Note: the PDK is modified. The flow below ran on IHP SG13G2 with a modified .lib file, in which the cells' delays, pin capacitances and power were randomly rescaled. The results are therefore not those of the original IHP SG13G2. The other PDK files (.lef, .gds, wire RC) are unchanged.

--- config.mk ---
export PLATFORM = ihp-sg13g2
export DESIGN_NAME = ps2_keyboard_decoder
export DESIGN_NICKNAME = d
export VERILOG_FILES = /design/src/rtl/ps2_keyboard_decoder_pkg.sv /design/src/rtl/ps2_keyboard_decoder_frame_receiver.sv /design/src/rtl/ps2_keyboard_decoder.sv
export SDC_FILE = /design/constraint.sdc
export NUM_CORES = 1
export LEC_CHECK = 0
export BUFFER_PORTS_ARGS = -buffer_cell sg13g2_buf_2
export CORE_ASPECT_RATIO = 0.75
export CORE_MARGIN = 25
export CORE_UTILIZATION = 54
export CTS_CLUSTER_DIAMETER = 30
export DETAILED_ROUTE_END_ITERATION = 8
export LIB_FILES = /design/modified/sg13g2_stdcell_typ_1p20V_25C.lib
export MAX_ROUTING_LAYER = Metal4
export PLACE_DENSITY_LB_ADDON = 0.15
export SLEW_MARGIN = 20
export SYNTH_ARGS = -nofsm -noshare
export SYNTH_HDL_FRONTEND = slang
export SYNTH_HIERARCHICAL = 1
export SYNTH_SLANG_ARGS = --single-unit
--- constraint.sdc ---
create_clock -name clock -period 1.57 [get_ports clock]
set_input_delay 0 -clock clock [delete_from_list [all_inputs] [get_ports clock]]
set_output_delay 0 -clock clock [all_outputs]
set_load 0.005 [all_outputs]
--- src/rtl/ps2_keyboard_decoder_pkg.sv ---
// Shared types and scan-code constants for the PS/2 keyboard decoder and
// the game-logic consumer.
package ps2_keyboard_decoder_pkg;

   typedef enum logic [2:0] {
      OP_W     = 3'b000,
      OP_A     = 3'b001,
      OP_S     = 3'b010,
      OP_D     = 3'b011,
      OP_SPACE = 3'b100,
      OP_Z     = 3'b101,
      OP_NONE  = 3'b110
   } op_e;

   typedef enum logic [1:0] {
      ST_IDLE,
      ST_BREAK,
      ST_EXT,
      ST_EXT_BREAK
   } dec_state_e;

   localparam logic [7:0] SC_BREAK = 8'hF0;
   localparam logic [7:0] SC_EXT   = 8'hE0;
   localparam logic [7:0] SC_W     = 8'h1D;
   localparam logic [7:0] SC_A     = 8'h1C;
   localparam logic [7:0] SC_S     = 8'h1B;
   localparam logic [7:0] SC_D     = 8'h23;
   localparam logic [7:0] SC_SPACE = 8'h29;
   localparam logic [7:0] SC_Z     = 8'h1A;

   // Set-2 make code to game operation; anything else maps to OP_NONE.
   function automatic op_e key_to_op(input logic [7:0] code);
      op_e op;
      case (code)
         SC_W:     op = OP_W;
         SC_A:     op = OP_A;
         SC_S:     op = OP_S;
         SC_D:     op = OP_D;
         SC_SPACE: op = OP_SPACE;
         SC_Z:     op = OP_Z;
         default:  op = OP_NONE;
      endcase
      return op;
   endfunction

endpackage

--- src/rtl/ps2_keyboard_decoder_frame_receiver.sv ---
// PS/2 frame receiver: synchronizes the raw PS/2 lines, shifts in 11-bit
// frames on falling ps2_clock edges and reports good bytes or frame errors.
module ps2_frame_receiver #(
   parameter int TIMEOUT_CYCLES = 200000,
   parameter int LOG2_TIMEOUT   = 18
) (
   input  logic       clock,
   input  logic       reset,
   input  logic       ps2_clock,
   input  logic       ps2_data,
   output logic       byte_valid_o,
   output logic [7:0] byte_o,
   output logic       frame_error_o
);

   localparam logic [LOG2_TIMEOUT-1:0] TIMEOUT_LIM = LOG2_TIMEOUT'(TIMEOUT_CYCLES);

   logic [1:0]              clk_sync_q;
   logic [1:0]              dat_sync_q;
   logic                    clk_prev_q;
   logic [3:0]              bit_cnt_q, bit_cnt_d;
   logic [8:0]              shift_q, shift_d;
   logic [LOG2_TIMEOUT-1:0] to_cnt_q, to_cnt_d;
   logic                    valid_q, valid_d;
   logic [7:0]              byte_q, byte_d;
   logic                    err_q, err_d;
   logic                    fall;
   logic                    ps2_bit;
   logic                    timed_out;

   assign fall      = clk_prev_q & ~clk_sync_q[1];
   assign ps2_bit   = dat_sync_q[1];
   assign timed_out = (to_cnt_q == TIMEOUT_LIM) && (bit_cnt_q != 4'd0);

   // Two-flop synchronizers plus the previous-cycle copy for edge detection.
   always_ff @(posedge clock or negedge reset) begin
      if (!reset) begin
         clk_sync_q <= 2'b11;
         dat_sync_q <= 2'b11;
         clk_prev_q <= 1'b1;
      end else begin
         clk_sync_q <= {clk_sync_q[0], ps2_clock};
         dat_sync_q <= {dat_sync_q[0], ps2_data};
         clk_prev_q <= clk_sync_q[1];
      end
   end

   // Frame sequencing: start check, 9-bit shift (data + parity), stop/parity check, timeout.
   always_comb begin
      bit_cnt_d = bit_cnt_q;
      shift_d   = shift_q;
      byte_d    = byte_q;
      valid_d   = 1'b0;
      err_d     = 1'b0;
      to_cnt_d  = (to_cnt_q == TIMEOUT_LIM) ? to_cnt_q : to_cnt_q + 1'b1;
      if (fall) begin
         to_cnt_d = '0;
         if (bit_cnt_q == 4'd0) begin
            if (!ps2_bit) bit_cnt_d = 4'd1;
            else          err_d     = 1'b1;
         end else if (bit_cnt_q == 4'd10) begin
            bit_cnt_d = 4'd0;
            if (ps2_bit && (^shift_q)) begin
               valid_d = 1'b1;
               byte_d  = shift_q[7:0];
            end else begin
               err_d = 1'b1;
            end
         end else begin
            shift_d   = {ps2_bit, shift_q[8:1]};
            bit_cnt_d = bit_cnt_q + 4'd1;
         end
      end else if (timed_out) begin
         bit_cnt_d = 4'd0;
         err_d     = 1'b1;
      end
   end

   // Frame state registers.
   always_ff @(posedge clock or negedge reset) begin
      if (!reset) begin
         bit_cnt_q <= '0;
         shift_q   <= '0;
         to_cnt_q  <= '0;
         valid_q   <= 1'b0;
         byte_q    <= '0;
         err_q     <= 1'b0;
      end else begin
         bit_cnt_q <= bit_cnt_d;
         shift_q   <= shift_d;
         to_cnt_q  <= to_cnt_d;
         valid_q   <= valid_d;
         byte_q    <= byte_d;
         err_q     <= err_d;
      end
   end

   assign byte_valid_o  = valid_q;
   assign byte_o        = byte_q;
   assign frame_error_o = err_q;

endmodule

--- src/rtl/ps2_keyboard_decoder.sv ---
// PS/2 keyboard decoder: turns set-2 scan codes into one-at-a-time game
// operations with a ready/read_fin handshake and a one-deep pending slot.
//
// state        | meaning
// ST_IDLE      | waiting for a make code or a prefix
// ST_BREAK     | F0 seen; next byte is a released key
// ST_EXT       | E0 seen; extended key, ignored
// ST_EXT_BREAK | E0 F0 seen; next byte is swallowed
module ps2_keyboard_decoder
   import ps2_keyboard_decoder_pkg::*;
#(
   parameter int TIMEOUT_CYCLES = 200000,
   parameter int LOG2_TIMEOUT   = 18,
   parameter int REPEAT_FILTER  = 1
) (
   input  logic       clock,
   input  logic       reset,
   input  logic       ps2_clock,
   input  logic       ps2_data,
   input  logic       keyboard_read_fin,
   output logic       keyboard_ready,
   output logic [2:0] keyboard_data,
   output logic [7:0] scancode_o_test,
   output logic       frame_error_o_test
);

   logic       byte_valid;
   logic [7:0] rx_byte;
   logic       frame_err;

   dec_state_e state_q, state_d;
   logic [7:0] held_q, held_d;
   logic       emit;
   op_e        emit_op;
   logic       ready_q, ready_d;
   op_e        data_q, data_d;
   logic       pend_vld_q, pend_vld_d;
   op_e        pend_op_q, pend_op_d;

   ps2_frame_receiver #(
      .TIMEOUT_CYCLES (TIMEOUT_CYCLES),
      .LOG2_TIMEOUT   (LOG2_TIMEOUT)
   ) u_rx (
      .clock         (clock),
      .reset         (reset),
      .ps2_clock     (ps2_clock),
      .ps2_data      (ps2_data),
      .byte_valid_o  (byte_valid),
      .byte_o        (rx_byte),
      .frame_error_o (frame_err)
   );

   // Decode state register.
   always_ff @(posedge clock or negedge reset) begin
      if (!reset) state_q <= ST_IDLE;
      else        state_q <= state_d;
   end

   // Prefix tracking; a bad frame drops any half-seen prefix.
   always_comb begin
      state_d = state_q;
      if (frame_err) begin
         state_d = ST_IDLE;
      end else if (byte_valid) begin
         case (state_q)
            ST_IDLE: begin
               if (rx_byte == SC_BREAK)     state_d = ST_BREAK;
               else if (rx_byte == SC_EXT)  state_d = ST_EXT;
            end
            ST_EXT:  state_d = (rx_byte == SC_BREAK) ? ST_EXT_BREAK : ST_IDLE;
            default: state_d = ST_IDLE;
         endcase
      end
   end

   // Emit decision and held-key bookkeeping for the repeat filter.
   always_comb begin
      emit    = 1'b0;
      emit_op = OP_NONE;
      held_d  = held_q;
      if (byte_valid && !frame_err) begin
         case (state_q)
            ST_IDLE: begin
               if (key_to_op(rx_byte) != OP_NONE) begin
                  if (!((REPEAT_FILTER != 0) && (rx_byte == held_q))) begin
                     emit    = 1'b1;
                     emit_op = key_to_op(rx_byte);
                  end
                  held_d = rx_byte;
               end
            end
            ST_BREAK: begin
               if (rx_byte == held_q) held_d = '0;
            end
            default: ;
         endcase
      end
   end

   // Handshake: acknowledge first, then promote pending, then place the new emit.
   always_comb begin
      ready_d    = ready_q;
      data_d     = data_q;
      pend_vld_d = pend_vld_q;
      pend_op_d  = pend_op_q;
      if (ready_q && keyboard_read_fin) begin
         ready_d = 1'b0;
         data_d  = OP_NONE;
      end
      if (pend_vld_q && !ready_d && !keyboard_read_fin) begin
         ready_d    = 1'b1;
         data_d     = pend_op_q;
         pend_vld_d = 1'b0;
      end
      if (emit) begin
         if (!ready_d && !pend_vld_d && !keyboard_read_fin) begin
            ready_d = 1'b1;
            data_d  = emit_op;
         end else if (!pend_vld_d) begin
            pend_vld_d = 1'b1;
            pend_op_d  = emit_op;
         end
      end
   end

   // Held key and handshake registers.
   always_ff @(posedge clock or negedge reset) begin
      if (!reset) begin
         held_q     <= '0;
         ready_q    <= 1'b0;
         data_q     <= OP_NONE;
         pend_vld_q <= 1'b0;
         pend_op_q  <= OP_NONE;
      end else begin
         held_q     <= held_d;
         ready_q    <= ready_d;
         data_q     <= data_d;
         pend_vld_q <= pend_vld_d;
         pend_op_q  <= pend_op_d;
      end
   end

   assign keyboard_ready     = ready_q;
   assign keyboard_data      = data_q;
   assign scancode_o_test    = rx_byte;
   assign frame_error_o_test = frame_err;

endmodule
--- ihp-sg13g2_excerpts/config.mk ---
# Some lines of ihp-sg13g2/config.mk
# The design's config.mk overrides what is set with ?=.
export DONT_USE_CELLS += \
sg13g2_lgcp_1 \
sg13g2_sighold \
sg13g2_slgcp_1 \
sg13g2_dfrbp_2
export CORE_MARGIN ?= 17.5
export PLACE_DENSITY ?= 0.65
export MIN_ROUTING_LAYER    ?= Metal2
export MAX_ROUTING_LAYER    ?= Metal5
--- ihp-sg13g2_excerpts/tech.lef ---
# Some lines of ihp-sg13g2/lef/sg13g2_tech.lef
LAYER Metal1
  TYPE ROUTING ;
  DIRECTION HORIZONTAL ;
  PITCH 0.42 ;
  WIDTH 0.16 ;
END Metal1
LAYER Metal2
  TYPE ROUTING ;
  DIRECTION VERTICAL ;
  PITCH 0.48 ;
  WIDTH 0.20 ;
END Metal2
LAYER Metal3
  TYPE ROUTING ;
  DIRECTION HORIZONTAL ;
  PITCH 0.42 ;
  WIDTH 0.20 ;
END Metal3
LAYER Metal4
  TYPE ROUTING ;
  DIRECTION VERTICAL ;
  PITCH 0.48 ;
  WIDTH 0.20 ;
END Metal4
LAYER Metal5
  TYPE ROUTING ;
  DIRECTION HORIZONTAL ;
  PITCH 0.42 ;
  WIDTH 0.20 ;
END Metal5
# Some lines of ihp-sg13g2/lef/sg13g2_stdcell.lef
SITE CoreSite
  CLASS CORE ;
  SIZE 0.48 BY 3.78 ;
END CoreSite
--- ihp-sg13g2_excerpts/setRC.tcl ---
# Some lines of ihp-sg13g2/setRC.tcl
# kohm/um and pF/um, for estimates until the routed wires are extracted.
set_layer_rc -layer Metal2 -resistance 2.53519E-03 -capacitance 1.69121E-04
set_layer_rc -layer Metal3 -resistance 1.54329E-03 -capacitance 1.82832E-04
set_layer_rc -layer Metal4 -resistance 6.31424E-04 -capacitance 1.66454E-04
set_layer_rc -layer Metal5 -resistance 6.84051E-04 -capacitance 8.57431E-05
set_wire_rc -signal -resistance 2.07259E-03 -capacitance 1.73072E-04
set_wire_rc -clock -resistance 2.48603E-03 -capacitance 1.44812E-04
--- ihp-sg13g2_excerpts/modified/cells.lib ---
/* modified .lib (not the original values) */
/* Excerpt of the modified library that the flow read. Cells: for some kinds of gate, the type with
   the most instances after synthesis of the first run. It also covers part of the worst setup path
   after synthesis of the first run. Some of that path's arcs have their delay table, with only the
   index points near the path's slews and loads. Of an arc's conditions, only those that set its
   delay on the path are kept. Further tables are examples, with their first few index points only.
   Everything else is left out. */
/* /design/modified/sg13g2_stdcell_typ_1p20V_25C.lib (modified) */
library (sg13g2_stdcell_typ_1p20V_25C) {
  delay_model : table_lookup;
  capacitive_load_unit (1,pf);
  leakage_power_unit : "1pW";
  time_unit : "1ns";
  voltage_unit : "1V";
  nom_voltage : 1.2;
  power_lut_template (POWER_7x7ds1) {
    variable_1 : input_transition_time;
    variable_2 : total_output_net_capacitance;
  }
  lu_table_template (TIMING_DELAY_7x7ds1) {
    variable_1 : input_net_transition;
    variable_2 : total_output_net_capacitance;
  }
  power_lut_template (passive_POWER_7x1ds1) {
    variable_1 : input_transition_time;
  }
  cell (sg13g2_a21oi_1) {
    area : 9.072;
    cell_leakage_power : 99.595;
    pin (Y) {
      direction : "output";
      function : "!((A1*A2)+B1)";
      max_capacitance : 0.3;
    }
    pin (A1) {
      direction : "input";
      capacitance : 0.00304406;
    }
    pin (A2) {
      direction : "input";
      capacitance : 0.00307998;
    }
    pin (B1) {
      direction : "input";
      capacitance : 0.00290707;
    }
  }
  cell (sg13g2_a22oi_1) {
    area : 10.8486;
    pin (Y) {
      direction : "output";
      function : "!((A1*A2)+(B1*B2))";
      max_capacitance : 0.3;
      timing () {
        related_pin : "A2";
        timing_sense : negative_unate;
        timing_type : combinational;
        when : "(A1 * B1)";
        cell_fall (TIMING_DELAY_7x7ds1) {
          index_1 ("0.0186, 0.0966, 0.174, 0.3294");
          index_2 ("0.001, 0.0234");
          values ( \
            "0.0566073, 0.167722", \
            "0.0919282, 0.2114", \
            "0.115958, 0.249612", \
            "0.150295, 0.312804" \
          );
        }
      }
    }
    pin (A1) {
      direction : "input";
      capacitance : 0.00313465;
    }
    pin (A2) {
      direction : "input";
      capacitance : 0.00312665;
    }
    pin (B1) {
      direction : "input";
      capacitance : 0.00306825;
    }
    pin (B2) {
      direction : "input";
      capacitance : 0.00304554;
    }
  }
  cell (sg13g2_and2_1) {
    area : 9.072;
    cell_leakage_power : 156.875;
    pin (X) {
      direction : "output";
      function : "(A*B)";
      max_capacitance : 0.3;
      timing () {
        related_pin : "A";
        timing_sense : positive_unate;
        timing_type : combinational;
        cell_rise (TIMING_DELAY_7x7ds1) {
          index_1 ("0.0186, 0.0966, 0.174");
          index_2 ("0.001, 0.0234, 0.039");
          values ( \
            "0.0662975, 0.135082, 0.178785", \
            "0.0984872, 0.168245, 0.211872", \
            "0.119611, 0.190195, 0.234048" \
          );
        }
      }
    }
    pin (A) {
      direction : "input";
      capacitance : 0.00340703;
    }
    pin (B) {
      direction : "input";
      capacitance : 0.0033984;
    }
  }
  cell (sg13g2_buf_1) {
    area : 7.2576;
    cell_leakage_power : 132.38;
    pin (X) {
      direction : "output";
      function : "A";
      max_capacitance : 0.3;
    }
    pin (A) {
      direction : "input";
      capacitance : 0.00208232;
    }
  }
  cell (sg13g2_buf_4) {
    area : 14.5152;
    pin (X) {
      direction : "output";
      function : "A";
      max_capacitance : 1.2;
      timing () {
        related_pin : "A";
        timing_sense : positive_unate;
        timing_type : combinational;
        cell_fall (TIMING_DELAY_7x7ds1) {
          index_1 ("0.0186, 0.0966");
          index_2 ("0.001, 0.0936, 0.156");
          values ( \
            "0.0562001, 0.113981, 0.145853", \
            "0.0898606, 0.14855, 0.180563" \
          );
        }
      }
    }
    pin (A) {
      direction : "input";
      capacitance : 0.00340598;
    }
  }
  cell (sg13g2_dfrbpq_1) {
    area : 48.9888;
    cell_leakage_power : 867.877;
    pin (Q) {
      direction : "output";
      function : "IQ";
      max_capacitance : 0.3;
      timing () {
        related_pin : "CLK";
        timing_sense : non_unate;
        timing_type : rising_edge;
        cell_rise (TIMING_DELAY_7x7ds1) {
          index_1 ("0.0186, 0.0966");
          index_2 ("0.0234, 0.039");
          values ( \
            "0.305747, 0.365523", \
            "0.358389, 0.418325" \
          );
        }
      }
    }
    pin (CLK) {
      direction : "input";
      capacitance : 0.00249271;
      internal_power () {
        rise_power (passive_POWER_7x1ds1) {
          index_1 ("0.0186, 0.0966");
          values ( \
            "0.0117096, 0.0113001" \
          );
        }
      }
    }
    pin (D) {
      direction : "input";
      capacitance : 0.00127766;
    }
    pin (RESET_B) {
      direction : "input";
      capacitance : 0.00457799;
    }
    ff (IQ,IQN) {
      clear : "RESET_B'";
      clocked_on : "CLK";
      next_state : "D";
    }
  }
  cell (sg13g2_inv_1) {
    area : 5.4432;
    cell_leakage_power : 85.0543;
    pin (Y) {
      direction : "output";
      function : "!(A)";
      max_capacitance : 0.3;
      timing () {
        related_pin : "A";
        timing_sense : negative_unate;
        timing_type : combinational;
        cell_rise (TIMING_DELAY_7x7ds1) {
          index_1 ("0.0186, 0.0966");
          index_2 ("0.001, 0.0234");
          values ( \
            "0.0166574, 0.0687665", \
            "0.0322651, 0.103177" \
          );
        }
      }
    }
    pin (A) {
      direction : "input";
      capacitance : 0.0025807;
    }
  }
  cell (sg13g2_mux2_1) {
    area : 18.144;
    cell_leakage_power : 406.459;
    pin (X) {
      direction : "output";
      function : "(!S*A0)+(S*A1)";
      max_capacitance : 0.3;
      timing () {
        related_pin : "S";
        timing_sense : negative_unate;
        timing_type : combinational;
        when : "(A0 * !A1)";
        cell_rise (TIMING_DELAY_7x7ds1) {
          index_1 ("0.0186, 0.0966");
          index_2 ("0.001, 0.0234, 0.039");
          values ( \
            "0.142141, 0.227309, 0.281039", \
            "0.183101, 0.268397, 0.322144" \
          );
        }
      }
      internal_power () {
        related_pin : "S";
        rise_power (POWER_7x7ds1) {
          index_1 ("0.0186, 0.0966");
          index_2 ("0.001, 0.0234");
          values ( \
            "0.00798756, 0.00832249", \
            "0.00790718, 0.00822512" \
          );
        }
      }
    }
    pin (A0) {
      direction : "input";
      capacitance : 0.00339227;
    }
    pin (A1) {
      direction : "input";
      capacitance : 0.00351922;
    }
    pin (S) {
      direction : "input";
      capacitance : 0.00616138;
    }
  }
  cell (sg13g2_nand2_1) {
    area : 7.2576;
    cell_leakage_power : 111.306;
    pin (Y) {
      direction : "output";
      function : "!(A*B)";
      max_capacitance : 0.3;
    }
    pin (A) {
      direction : "input";
      capacitance : 0.00346312;
    }
    pin (B) {
      direction : "input";
      capacitance : 0.00357374;
    }
  }
  cell (sg13g2_nand3b_1) {
    area : 12.7008;
    pin (Y) {
      direction : "output";
      function : "!(!A_N*B*C)";
      max_capacitance : 0.3;
      timing () {
        related_pin : "C";
        timing_sense : negative_unate;
        timing_type : combinational;
        cell_fall (TIMING_DELAY_7x7ds1) {
          index_1 ("0.0186, 0.0966, 0.174");
          index_2 ("0.001, 0.0234");
          values ( \
            "0.0734863, 0.239499", \
            "0.10397, 0.27688", \
            "0.124355, 0.308694" \
          );
        }
      }
    }
    pin (A_N) {
      direction : "input";
      capacitance : 0.00266707;
    }
    pin (B) {
      direction : "input";
      capacitance : 0.00356771;
    }
    pin (C) {
      direction : "input";
      capacitance : 0.00358781;
    }
  }
  cell (sg13g2_nor2_1) {
    area : 7.2576;
    cell_leakage_power : 84.582;
    pin (Y) {
      direction : "output";
      function : "!(A+B)";
      max_capacitance : 0.3;
      timing () {
        related_pin : "A";
        timing_sense : negative_unate;
        timing_type : combinational;
        cell_rise (TIMING_DELAY_7x7ds1) {
          index_1 ("0.0186, 0.0966");
          index_2 ("0.001, 0.0234");
          values ( \
            "0.0570491, 0.235167", \
            "0.0892304, 0.277494" \
          );
        }
      }
    }
    pin (A) {
      direction : "input";
      capacitance : 0.0031319;
    }
    pin (B) {
      direction : "input";
      capacitance : 0.00300663;
    }
  }
  cell (sg13g2_o21ai_1) {
    area : 9.072;
    cell_leakage_power : 168.431;
    pin (Y) {
      direction : "output";
      function : "!((A1+A2)*B1)";
      max_capacitance : 0.3;
      timing () {
        related_pin : "A2";
        timing_sense : negative_unate;
        timing_type : combinational;
        cell_rise (TIMING_DELAY_7x7ds1) {
          index_1 ("0.0966, 0.174");
          index_2 ("0.001, 0.0234, 0.039");
          values ( \
            "0.114267, 0.32759, 0.467631", \
            "0.141105, 0.372834, 0.513444" \
          );
        }
      }
    }
    pin (A1) {
      direction : "input";
      capacitance : 0.00354013;
    }
    pin (A2) {
      direction : "input";
      capacitance : 0.00350763;
    }
    pin (B1) {
      direction : "input";
      capacitance : 0.00337011;
    }
  }
  cell (sg13g2_or3_2) {
    area : 14.5152;
    cell_leakage_power : 253.874;
    pin (X) {
      direction : "output";
      function : "(A+B+C)";
      max_capacitance : 0.6;
    }
    pin (A) {
      direction : "input";
      capacitance : 0.00279255;
    }
    pin (B) {
      direction : "input";
      capacitance : 0.00272326;
    }
    pin (C) {
      direction : "input";
      capacitance : 0.00258845;
    }
  }
  cell (sg13g2_or4_2) {
    area : 16.3296;
    pin (X) {
      direction : "output";
      function : "(A+B+C+D)";
      max_capacitance : 0.6;
      timing () {
        related_pin : "A";
        timing_sense : positive_unate;
        timing_type : combinational;
        cell_fall (TIMING_DELAY_7x7ds1) {
          index_1 ("0.0186, 0.0966");
          index_2 ("0.001, 0.0468, 0.078");
          values ( \
            "0.280362, 0.407811, 0.462155", \
            "0.312037, 0.439257, 0.494689" \
          );
        }
      }
    }
    pin (A) {
      direction : "input";
      capacitance : 0.00277335;
    }
    pin (B) {
      direction : "input";
      capacitance : 0.00269474;
    }
    pin (C) {
      direction : "input";
      capacitance : 0.00266058;
    }
    pin (D) {
      direction : "input";
      capacitance : 0.0025683;
    }
  }
  cell (sg13g2_xnor2_1) {
    area : 14.5152;
    cell_leakage_power : 175.29;
    pin (Y) {
      direction : "output";
      function : "!(A^B)";
      max_capacitance : 0.3;
      timing () {
        related_pin : "A";
        timing_sense : non_unate;
        timing_type : combinational;
        cell_rise (TIMING_DELAY_7x7ds1) {
          index_1 ("0.0186, 0.0966, 0.174");
          index_2 ("0.001, 0.0234");
          values ( \
            "0.0669072, 0.22929", \
            "0.100783, 0.268857", \
            "0.121828, 0.303031" \
          );
        }
      }
      internal_power () {
        related_pin : "B";
        rise_power (POWER_7x7ds1) {
          index_1 ("0.0186, 0.0966, 0.174");
          index_2 ("0.001, 0.0234");
          values ( \
            "0.00676146, 0.00673336", \
            "0.00647485, 0.00660885", \
            "0.00647959, 0.0066207" \
          );
        }
      }
    }
    pin (A) {
      direction : "input";
      capacitance : 0.00584666;
    }
    pin (B) {
      direction : "input";
      capacitance : 0.00529184;
    }
  }
}
Results with the modified .lib:
**The excerpt's cells in the synthesized netlist of the first run**

Instances and area:

| library cell | count | area of all instances (um^2) |
|---|---|---|
| dfrbpq_1 | 64 | 3135.3 |
| nor2_1 | 31 | 225.0 |
| o21ai_1 | 24 | 217.7 |
| mux2_1 | 23 | 417.3 |
| xnor2_1 | 22 | 319.3 |
| inv_1 | 22 | 119.8 |
| nand2_1 | 17 | 123.4 |
| a21oi_1 | 10 | 90.7 |
| buf_1 | 8 | 58.1 |
| a22oi_1 | 6 | 65.1 |
| and2_1 | 5 | 45.4 |
| or3_2 | 4 | 58.1 |
| nand3b_1 | 3 | 38.1 |
| or4_2 | 2 | 32.7 |
| buf_4 | 2 | 29.0 |
| other types (18) | 80 | 990.7 |
| all cells | 323 | 5965.5 |

**Slew, load and delay along the worst setup path after synthesis of the first run**

No wires, ideal clock.

- Path kind: reg2reg
- Launch clock arrival: 0.0000 ns

Arcs:

| library cell | arc | edge in and out | input slew (ns) | fanout | load capacitance (pF) | arc delay (ns) |
|---|---|---|---|---|---|---|
| dfrbpq_1 | CLK to Q | rise to rise | 0.0000 | 3 | 0.0245 | 0.2975 |
| buf_16 | A to X | rise to rise | 0.1485 | 7 | 0.0258 | 0.1036 |
| nand3b_1 | C to Y | rise to fall | 0.0240 | 4 | 0.0125 | 0.1610 |
| o21ai_1 | A2 to Y | fall to rise | 0.1564 | 2 | 0.0069 | 0.1950 |
| a22oi_1 | A2 to Y | rise to fall | 0.1590 | 1 | 0.0033 | 0.1245 |
| buf_4 | A to X | fall to fall | 0.0856 | 9 | 0.0257 | 0.1007 |
| or4_2 | A to X | fall to fall | 0.0327 | 3 | 0.0183 | 0.3342 |
| mux2_1 | S to X | fall to rise | 0.0943 | 1 | 0.0013 | 0.1829 |

- Arrival: 1.4994 ns
- Data required time: 1.4032 ns
- Slack: -0.0962 ns

Results with the modified .lib:
==> results of run 1 <==
cell families after synthesis:
kind of cell,synth area share (%)
and+or+nand+nor,19.3
buffers and inverters,6.14
muxes,7.00
DFF,52.6
xor gates and xnor gates,8.52
AOI/OAI and AO/OA,6.47
power groups by stage:
stage / Sequential (uW) / Combinational, uW / Clock (uW)
after floorplan: 2760 / 534 / 0
after global placement: 2740 / 719 / 0
after detailed placement: 2750 / 745 / 0
after CTS: 2730 / 792 / 1300
after global routing: 2750 / 868 / 1370
final: 2730 / 789 / 1280
cell type report:
class	instances	area, sq um	share of cell area (%)
Clock buffer	32	501	7.08
Inverter	22	120	1.69
Multi-Input combinational cell	223	2500	35.4
Sequential cell	64	3150	44.5
Timing Repair Buffer	94	800	11.3
flip-flops by register name (all words and copies together) (netlist names):
name / cells
u_rx/dat_sync_q: 2
u_rx/clk_sync_q: 2
keyboard_data: 3
held_q: 8
u_rx/to_cnt_q: 18
u_rx/shift_q: 9
u_rx/clk_prev_q: 1
keyboard_ready: 1
pend_vld_q: 1
u_rx/bit_cnt_q: 4
u_rx/frame_error_o: 1
u_rx/byte_o: 8
pend_op_q: 3
state_q: 2
u_rx/byte_valid_o: 1
worst paths after layout:
check	cells after the start	end	slack [ps]
max	6	pend_op_q[0]$_DFFE_PN0P_	50
min	3	u_rx/clk_sync_q[0]$_DFF_PN1_	150
max reg2reg	6	pend_op_q[0]$_DFFE_PN0P_	50
min reg2reg	0	u_rx/clk_sync_q[1]$_DFF_PN1_	270
max in group asynchronous	4	u_rx/to_cnt_q[13]$_DFFE_PN0P_	850
min in group asynchronous	2	u_rx/byte_o[6]$_DFFE_PN0P_	270
repair_timing:
item / in CTS / in global routing
gates resized for setup: 2 / 16
pin swaps: 4 / 12
hold buffers: 4 / 0
endpoints found under the hold margin: 6 / 0
setup endpoints to repair: 16 / 30
setup buffers: 3 / 5
worst max-delay path: stages, from the launching register on:
cell      delay (ps)
dfrbpq_1         260
buf_1            100
xnor2_1          150
nand4_1          220
nor2_2           200
or4_2            210
mux2_1           210
through the flow:
step	util [%]	hold slack, ps	area, sq um
5_1_grt	67.5	132	7070
6_report	67.5	146	7070
3_3_place_gp	60.8	113	6370
3_5_place_dp	60.8	113	6370
4_1_cts	66.5	131	6960
2_1_floorplan	-	60.0	5970
cell usage after synthesis (all sizes together):
| cell type | number |
|---|---|
| a21o | 1 |
| a21oi | 10 |
| a22oi | 6 |
| and2 | 5 |
| and3 | 2 |
| and4 | 2 |
| buf | 14 |
| dfrbpq | 64 |
| inv | 22 |
| mux2 | 23 |
| nand2 | 18 |
| nand2b | 7 |
| nand3 | 12 |
| nand3b | 3 |
| nand4 | 6 |
| nor2 | 31 |
| nor2b | 8 |
| nor3 | 12 |
| nor4 | 5 |
| o21ai | 24 |
| or2 | 3 |
| or3 | 6 |
| or4 | 4 |
| xnor2 | 22 |
| xor2 | 13 |
layer usage:
layer | vias up | routed length, microns | GRT usage (%)
Metal1 | 1357 | - | -
Metal3 | 6 | 4490 | 9.86
Metal5 | - | 0 | -
Metal2 | 1080 | 4770 | 13.0
Metal4 | 0 | 30 | 0
layout by cell type, fill, tap and decap left out, types with 2 or more instances in the layout:
cell type      count
nand3b_1           3
a21oi_1           10
or3_2              4
dfrbpq_2           7
nor3_2             3
xnor2_1           22
inv_1             22
nand3_1           12
buf_1             75
o21ai_1           24
buf_8             16
mux2_1            23
or2_1              3
and3_1             2
nor2b_1            8
nor4_1             3
xor2_1            13
a22oi_1            6
and2_1             5
nor4_2             2
nor2_1            30
or4_1              2
dlygate4sd3_1      4
or3_1              2
buf_2             25
nand2b_1           7
nand2_1           17
dfrbpq_1          57
buf_4              6
nor3_1             9
or4_2              2
nand4_1            6
==> summary.md, run 1 <==
| Metric | Value |
|---|---|
| Status | `complete, but fails checks` |
| Failing checks | `fanout limit` |
| Crit path time final | `1520 ps` |
| Clk network pwr share | `26.6%` |
| Antenna Cells | `0` |
| Pin count of the biggest net entering global routing | `17` |
| Worst slack at placement | `-45.1 ps` |
| Syn avg cell area | `18.5 sq um` |
| Core area | `0.0105 sq mm` |
| Area delta synth->final | `18.6%` |
| Area leader, netlist | `dfrbpq_1` |
| Net Count, Synth | `328` |
| Cell Area, Synth | `0.00597 sq mm` |
| Die area | `0.0242 sq mm` |
| Combinational power share | `16.5%` |
| Worst EP required | `1690 ps` |
| Total power | `4800 uW` |
| Switch Pwr | `945 uW` |
| TritonCTS clock tree | `done` |
| Root buffer cell | `buf_4` |
| Worst hold path type | `in -> reg` |
| Pint | `3850 uW` |
| DR iter-0 viols | `103` |
| Clock buffer depth | `2` |
| Area fraction of the dominant cell type after synthesis | `52.6%` |
| Vias | `2443` |
| Fillers | `505` |
| Grt ovf | `0` |
| Reg2reg start | `u_rx/byte_o[7]$_DFFE_PN0P_` |
| Post-Synthesis Cells | `323` |
| Final slew viol count | `0` |
| Die height | `141 microns` |
| Crit path arrival time | `1630 ps` |
| Final WL | `9290 microns` |
| Synth Warn # | `4` |
| Max cap viols | `0` |
| GP Congestion | `0.594` |
| Pleak | `0.280 uW` |
| FMAX | `660 MHz` |
| Unique masters post-synth | `33` |
| Worst hold start | `ps2_clock` |
| Routed Antenna Nets | `0` |
| Critical Path Start Type | `register` |
| Slew margin rel. | `85.6%` |
| CP Max Fanout | `3` |
| Yosys reg bits | `64` |
| PwrDens | `678 mW/mm^2` |
| Fin cells | `435` |
| Initial antenna violation count | `0` |
| Setup TNS | `0 ps` |
| Final count of hold timing violations | `0` |
| Clock transition at path regs | `30 ps` |
| Vias in the first global route | `2687` |
| Tightest Pin Transition | `361 ps` |
| Skew-Pair Late Insertion Delay | `290 ps` |
| 1st-pass router iterations | `4` |
| CP startpoint | `u_rx/byte_o[7]$_DFFE_PN0P_` |
| IO Port Bufs | `17` |
| Vias per inst | `5.62` |
| Switching share of power | `19.7%` |
| Initial core utilization | `57.0%` |
| Critical path capture point type | `register` |
| Htree depth | `4` |
| Clk sinks | `64` |
| HPWL Detailed | `7100 microns` |
| Sequential share of power | `57.0%` |
| Tap cells | `0` |
| Synth area leaders | `dfrbpq_1, mux2_1, xnor2_1, nor2_1, o21ai_1` |
| Worst VDD drop | `10500 uV` |
| DRC Markers | `0` |
| Share of cells above drive strength 1 | `15.6%` |
| Ports | `18` |
| Placed cell count | `391` |
| Worst Clk Skew | `3.58 ps` |
| Drt wl/cell | `21.4 microns` |
| Part of the Yosys area used for sequential elements | `52.6%` |
| First-pass GRT wire length | `15400 microns` |
| Final setup violation count | `0` |
| Die Width | `171 microns` |
| Total GRT Usage | `7.82%` |
| Critical path class | `reg -> reg` |
| Max-fanout violation count | `1` |
| Placement Rows | `23` |
| CTS Buf Count | `17` |
| Final #Nets | `427` |
| Worst setup margin | `54.2 ps` |
| Final period util | `96.6%` |
No activity file was read; power rests on OpenSTA's default activity.
==> run 2, diff against run 1 <==
--- a/config.mk
+++ b/config.mk
@@ -13,7 +13,7 @@
 export DETAILED_ROUTE_END_ITERATION = 8
 export LIB_FILES = /design/modified/sg13g2_stdcell_typ_1p20V_25C.lib
 export MAX_ROUTING_LAYER = Metal4
-export PLACE_DENSITY_LB_ADDON = 0.15
+export PLACE_DENSITY_LB_ADDON = 0.2
 export SLEW_MARGIN = 20
 export SYNTH_ARGS = -nofsm -noshare
 export SYNTH_HDL_FRONTEND = slang
Results with the modified .lib:
==> run 2 against run 1 <==
  * Routed wire length up 2.7%
  * Largest power group unchanged
  * The run still ends with fanout limit unresolved
  * Sequential power about the same
  * Register-to-register slack lost 30 ps
  * Die area is the same
  * Worst hold slack better by 1.3 ps
  * Critical path depth unchanged
  * Via count grew 2.4%
  * Utilization is 0.31 points lower
  * Power up 0.18%
  * Combinational power rose by 2%
  * Sequential share of layout area rose by 0.21 points
==> summary.md, run 2 (synthesis results as in run 1) <==
| Metric | Value |
|---|---|
| Final count of hold timing violations | `0` |
| Worst Clk Skew | `3.07 ps` |
| Critical path capture point type | `register` |
| DR iter-0 viols | `98` |
| Critical Path Start Type | `register` |
| Pin count of the biggest net entering global routing | `17` |
| Htree depth | `4` |
| CP startpoint | `u_rx/byte_o[4]$_DFFE_PN0P_` |
| Slew margin rel. | `86.6%` |
| Hold path endpoint | `u_rx/clk_sync_q[0]$_DFF_PN1_` |
| Tap cells | `0` |
| Worst hold start | `ps2_clock` |
| Most common cell after layout, fill and taps aside | `buf_1` |
| Tightest Pin Transition | `336 ps` |
| HPWL Detailed | `7030 microns` |
| Root buffer cell | `buf_4` |
| Worst slack at placement | `-53.1 ps` |
| Final slew viol count | `0` |
| Vias in the first global route | `2647` |
| Register area | `0.00315 sq mm` |
| Skew-Pair Late Insertion Delay | `290 ps` |
| Max cap viols | `0` |
| First-pass GRT wire length | `15600 microns` |
| Grt ovf | `0` |
| DRC Markers | `0` |
| Worst EP required | `1690 ps` |
| FF-to-FF End | `pend_op_q[2]$_DFFE_PN1P_` |
| Fin util | `67.2%` |
| Core area | `0.0105 sq mm` |
| Final #Nets | `426` |
| Worst setup margin | `28.6 ps` |
| Die area | `0.0242 sq mm` |
| Worst Hold Depth | `3` |
| Biggest register | `u_rx/to_cnt_q` |
| Worst VDD drop | `9560 uV` |
| Metal3 WL | `4470 microns` |
| Vias per inst | `5.76` |
| Failing checks | `fanout limit` |
| Worst hold path type | `in -> reg` |
| Critical path class | `reg -> reg` |
| Commonest cells after routing, fill and taps aside | `buf_1, dfrbpq_1, nor2_1, o21ai_1, buf_2` |
| Antenna Cells | `0` |
| Ports | `18` |
| Clock buffer depth | `2` |
| CTS Buf Count | `17` |
| Status | `complete, but fails checks` |
| DP Area | `0.00636 sq mm` |
| Share of cells above drive strength 1 | `14.7%` |
| Reg2reg start | `u_rx/byte_o[4]$_DFFE_PN0P_` |
| Die height | `141 microns` |
| Area delta synth->final | `18.0%` |
| Clk sinks | `64` |
| TritonCTS clock tree | `done` |
| Reg2Reg Setup Slack | `30 ps` |
| GP Congestion | `0.600` |
| Metal2 WL | `4840 microns` |
| FMAX | `649 MHz` |
| Crit path arrival time | `1660 ps` |
| Final non-filler cell area | `0.00704 sq mm` |
| Vias | `2502` |
| Top Layer Used | `Metal4` |
| Max reg flops | `18` |
| Max-fanout violation count | `1` |
| Crit path time final | `1540 ps` |
| Final setup violation count | `0` |
| Total GRT Usage | `7.92%` |
| Initial antenna violation count | `0` |
| Multi-input gate area | `0.00250 sq mm` |
| Die Width | `171 microns` |
| Placement Rows | `23` |
| PwrDens | `683 mW/mm^2` |
| Worst-case reg-to-reg path depth | `6` |
| Fillers | `511` |
| CP Max Fanout | `3` |
| RSZ-0062 raised after global routing | `true` |
| WL Metal4 | `230 microns` |
| IO Port Bufs | `17` |
| Initial core utilization | `57.0%` |
| Top flop regs | `u_rx/to_cnt_q (18), u_rx/shift_q (9)` |
| Pleak | `0.282 uW` |
| Clock transition at path regs | `30 ps` |
| Routed Antenna Nets | `0` |
| Final WL | `9540 microns` |
| Final period util | `98.2%` |
| Drt wl/cell | `22.0 microns` |
| 1st-pass router iterations | `4` |
## run 2: worst max path at each step
stage / cells after the start / endpoint
2_1_floorplan: 7 / keyboard_data[0]$_DFF_PN0_
3_3_place_gp: 6 / keyboard_data[1]$_DFF_PN1_
3_5_place_dp: 6 / keyboard_data[1]$_DFF_PN1_
4_1_cts: 7 / keyboard_data[1]$_DFF_PN1_
5_1_grt: 7 / u_rx/byte_o[5]$_DFFE_PN0P_
6_report: 6 / pend_op_q[2]$_DFFE_PN1P_
## run 2: metal layers
metal	track usage (%)	vias to the layer above
Metal4	0.113	0
Metal5	-	-
Metal3	9.42	45
Metal2	13.8	1101
Metal1	-	1356
## run 2: where the power goes
group | total [uW] | switching, uW | internal (uW)
clock network | 1270 | 439 | 826
logic | 808 | 417 | 392
registers | 2730 | 97.0 | 2630
## run 2: critical path, stage by stage, from the launching register on
cell and delay [ps]:
dfrbpq_2 240, nand3b_1 180, o21ai_1 250, a22oi_1 110, buf_2 110, or4_2 290
mux2_1 200
## run 2: cell type report
cell class / instances / share of cell area [%]
multi-input cells: 223 / 35.5
inverters: 22 / 1.70
repair buffers: 93 / 11.0
clock buffers: 32 / 7.11
flip-flops and latches: 64 / 44.7
## run 2: what timing repair did
action                                 in CTS  in global routing
gates resized for setup                     5                  9
hold buffers                                4                  0
pin swaps                                   3                 12
setup buffers                               2                  5
setup endpoints to repair                  16                 28
endpoints found under the hold margin       7                  0
## run 2: metrics by stage
step,hold slack (ps),power (uW),TNS [ps],instances
floorplan,60.0,3290,-221,323
global placement,113,3460,-7.67,391
finish,148,4810,0,434
global route,134,5020,-687,434
CTS,134,4770,0,429
detailed placement,118,3490,-495,391
